[src/rtl/shift_reg_pipo.sv]
// One-cycle parallel-in/parallel-out register stage with capture-valid and word-change flags.
// Optional even-parity output is enabled by defining SHIFT_REG_PIPO_PARITY_EN.
module shift_reg_pipo #(
  parameter int              WIDTH       = 8,
  parameter logic [WIDTH-1:0] RESET_VALUE = '0
) (
  input  logic             clk,
  input  logic             reset_n,
  input  logic [WIDTH-1:0] d,
  output logic [WIDTH-1:0] q,
  output logic             valid,
  output logic             changed
`ifdef SHIFT_REG_PIPO_PARITY_EN
  ,
  output logic             parity
`endif
);

  // Case inequality keeps X/Z on d visible as a change instead of collapsing it.
  always_ff @(posedge clk) begin
    if (!reset_n) begin
      q       <= RESET_VALUE;
      valid   <= 1'b0;
      changed <= 1'b0;
    end else begin
      q       <= d;
      valid   <= 1'b1;
      changed <= (d !== q);
    end
  end

`ifdef SHIFT_REG_PIPO_PARITY_EN
  // Parity is registered alongside q so it always matches ^q, reset included.
  always_ff @(posedge clk) begin
    if (!reset_n) begin
      parity <= ^RESET_VALUE;
    end else begin
      parity <= ^d;
    end
  end
`endif

endmodule

[config.mk]
export PLATFORM = ihp-sg13g2
export DESIGN_NAME = shift_reg_pipo
export DESIGN_NICKNAME = d
export VERILOG_FILES = /design/src/rtl/shift_reg_pipo.sv
export SDC_FILE = /design/constraint.sdc
export NUM_CORES = 1
export LEC_CHECK = 0
export ABC_AREA = 0
export BUFFER_PORTS_ARGS = -buffer_cell sg13g2_buf_4
export CAP_MARGIN = 20
export CORE_AREA = 22 22 85 88
export DETAILED_ROUTE_END_ITERATION = 8
export DIE_AREA = 0 0 107 110
export GPL_TIMING_DRIVEN = 0
export REMOVE_ABC_BUFFERS = 1
export SLEW_MARGIN = 20
export SYNTH_ARGS = -nofsm -noshare
export SYNTH_HDL_FRONTEND = slang
export SYNTH_SLANG_ARGS = --single-unit
[constraint.sdc]
create_clock -name clk -period 1.05 [get_ports clk]
set_input_delay 0.21 -clock clk [delete_from_list [all_inputs] [get_ports clk]]
set_output_delay 0.21 -clock clk [all_outputs]
set_load 0.01 [all_outputs]
==> metrics.cfg <==
[worst_setup_path]
end_kind = flop
cp.arrival_ns = 0.73
worstSetupPathType = reg -> reg
reg2reg_setup_slack_ns = 0.36
rr_worst_depth = 3
max_stage_delay_ns = 0.20
cp-start-kind = flop
crit_required_ns = 1.09
r2r-start = q[4]
worst-path-max-fanout = 2
crit_chain = xor2_1 > nor4_1 > a21oi_1
rr_endpoint = changed
critPathSlowestCell = dfrbpq_1

[synth]
ys.flop_type = dfrbpq_1
ys_seq_area_share_pct = 67.84
yosysMostFrequentCell = dfrbpq_1
synthCells = 31
syn_avg_cell_area_um2 = 23.29
yosysUniqueCellTypes = 7
synth_top_cell_by_area = dfrbpq_1
synth_area_leaders = dfrbpq_1 (68%), xor2_1 (16%), and2_1 (10%)
synth_top_area_share_pct = 67.84
ys_warn_count = 1
synth_commonest_cells = dfrbpq_1 (10), and2_1 (8), xor2_1 (8), nor4_1 (2)
synth.cell_area_um2 = 722.1
yosys_register_bits = 10

[sta]
setup_tns_ns = 0
rsz0062_at_grt = no
drv_fanout = 0
report.final.slew_viol_count = 0
setup_ws_ns = 0.3587
finalSetupViolCount = 0
clock-skew-final_ns = 0.001171
tightestPinTransition_ns = 0.1497
relSlewSlack_pct = 94.03
period_share_pct = 65.84
fmax_mhz = 1446
fin_crit_ns = 0.6913
finalHoldViolCount = 0

[floorplan]
start_util_pct = 17.87
core_area_um2 = 4041
die_area_um2 = 11770
pin_count = 20
taps = 0
rows = 17
dieHeight_um = 110
dieWidth_um = 107

[pwr]
powerDensity_nw_per_um2 = 680.4
peakVddDrop_uv = 2912
power_uw = 746.9
power.leakage_nw = 190.2

[cts]
h-tree-depth = 1
cts_setup_buffers = 0
clkTransAtPathRegs_ns = 0.06
cts_buffers = 3
clock-sinks = 10
cts_tree = built
cts.hold.buffers_added = 0
ctsRootBufferMaster = buf_2
cts.repair.resized = 0
insertion_delay_ns = 0.16
clockBufferDepth = 2

[worst_hold_path]
whs_endpoint = q[6]
hp-class = in -> reg
min-delay-start = d[6]
hold_depth = 2

[final_layout]
instances_no_fill = 63
final_nets = 75
antenna_cells = 0
syn2layout_area_growth_pct = 52.01
fin_util_pct = 27.17
drive_gt1_share_pct = 34.92

[detailed_routing]
drtPass1Iterations = 2
drc = 0
avgViaCountPerCell = 4.286
wl_metal3_um = 686
drt-metal2-wl_um = 797
drt_iter0_drc = 4
dr_total_vias = 270
antenna_left = 0
route.metal4.wl_um = 0
routedWlPerCell_um = 23.56
routed_wl_mm = 1.484

[global_route]
antenna_found_initial = 0
overflow = 0
grt_pass1_vias = 342
grt_pass1_wl_mm = 2.361
grt_usage_pct = 2.049
grt_max_degree = 9

[run]
drv_cap = 0

[placement]
dp_slack_ns = 0.2528
place_inst = 60
portBuffers = 19
globalplace.congestion = 0.4830

[run_status]
outcome = finished, final reports clean

-- worst max-delay path by stage --
stage | start | cells after the start | endpoint
global placement | d[4] | 4 | changed
detailed placement | d[4] | 4 | changed
finish | q[4] | 3 | changed
CTS | q[4] | 3 | changed
floorplan | d[4] | 3 | changed
global route | q[4] | 3 | changed
-- sequential cells by signal, summed over array words and instances, names as in the netlist --
signal / cells
q: 8
changed: 1
valid: 1
-- through the flow --
step / area, µm² / hold slack [ns]
finish: 1098 / 0.2004
global route: 1098 / 0.1829
CTS: 1098 / 0.1923
detailed placement: 1071 / 0.3680
global placement: 1063 / 0.3422
floorplan: 787.5 / 0.2422
-- kinds of logic after synthesis --
kind of cell / after synthesis / share of synthesized area (%)
AND/OR/NAND/NOR: 10 / 13.07
XOR/XNOR: 8 / 16.08
buffers and inverters: 1 / 0.7538
flip-flops: 10 / 67.84
AO/OA/AOI/OAI: 1 / 1.256
other: 1 / 1.005
-- report_power, final --
part | switching, mW | internal, mW | total [mW]
Clock | 0.0748 | 0.0568 | 0.132
Sequential | 0.00681 | 0.528 | 0.535
Combinational | 0.0305 | 0.0496 | 0.0801
Total | 0.112 | 0.635 | 0.747
-- per-layer routing --
metal,share of wire (%),GRT usage (%)
Metal2,54,4.943
Metal3,46,3.408
Metal4,0,0
Metal5,0,0
-- worst max-delay path: cells and delay by family (launching register included) --
kind	cells	cell delay, ns
and+or+nand+nor	1	0.18
DFF	1	0.20
AOI/OAI and AO/OA	1	0.09
xor gates and xnor gates	1	0.10
-- layout make-up --
cell class / instances / area [µm²]
Fill cell: 280 / 2943
Sequential cell: 10 / 489.9
Timing Repair Buffer: 20 / 283.0
Multi-Input combinational cell: 19 / 219.5
Tie cell: 10 / 72.58
Clock buffer: 3 / 27.22
Inverter: 1 / 5.443
-- placed cells by master, fill, tap and decap left out --
| cell type | n |
|---|---|
| tiehi | 10 |
| dfrbpq_1 | 10 |
| buf_1 | 1 |
| nor4_1 | 2 |
| buf_4 | 19 |
| a21oi_1 | 1 |
| buf_2 | 3 |
| inv_1 | 1 |
| and2_1 | 8 |
| xor2_1 | 8 |
Note: power is estimated with default switching activity, not from simulation.
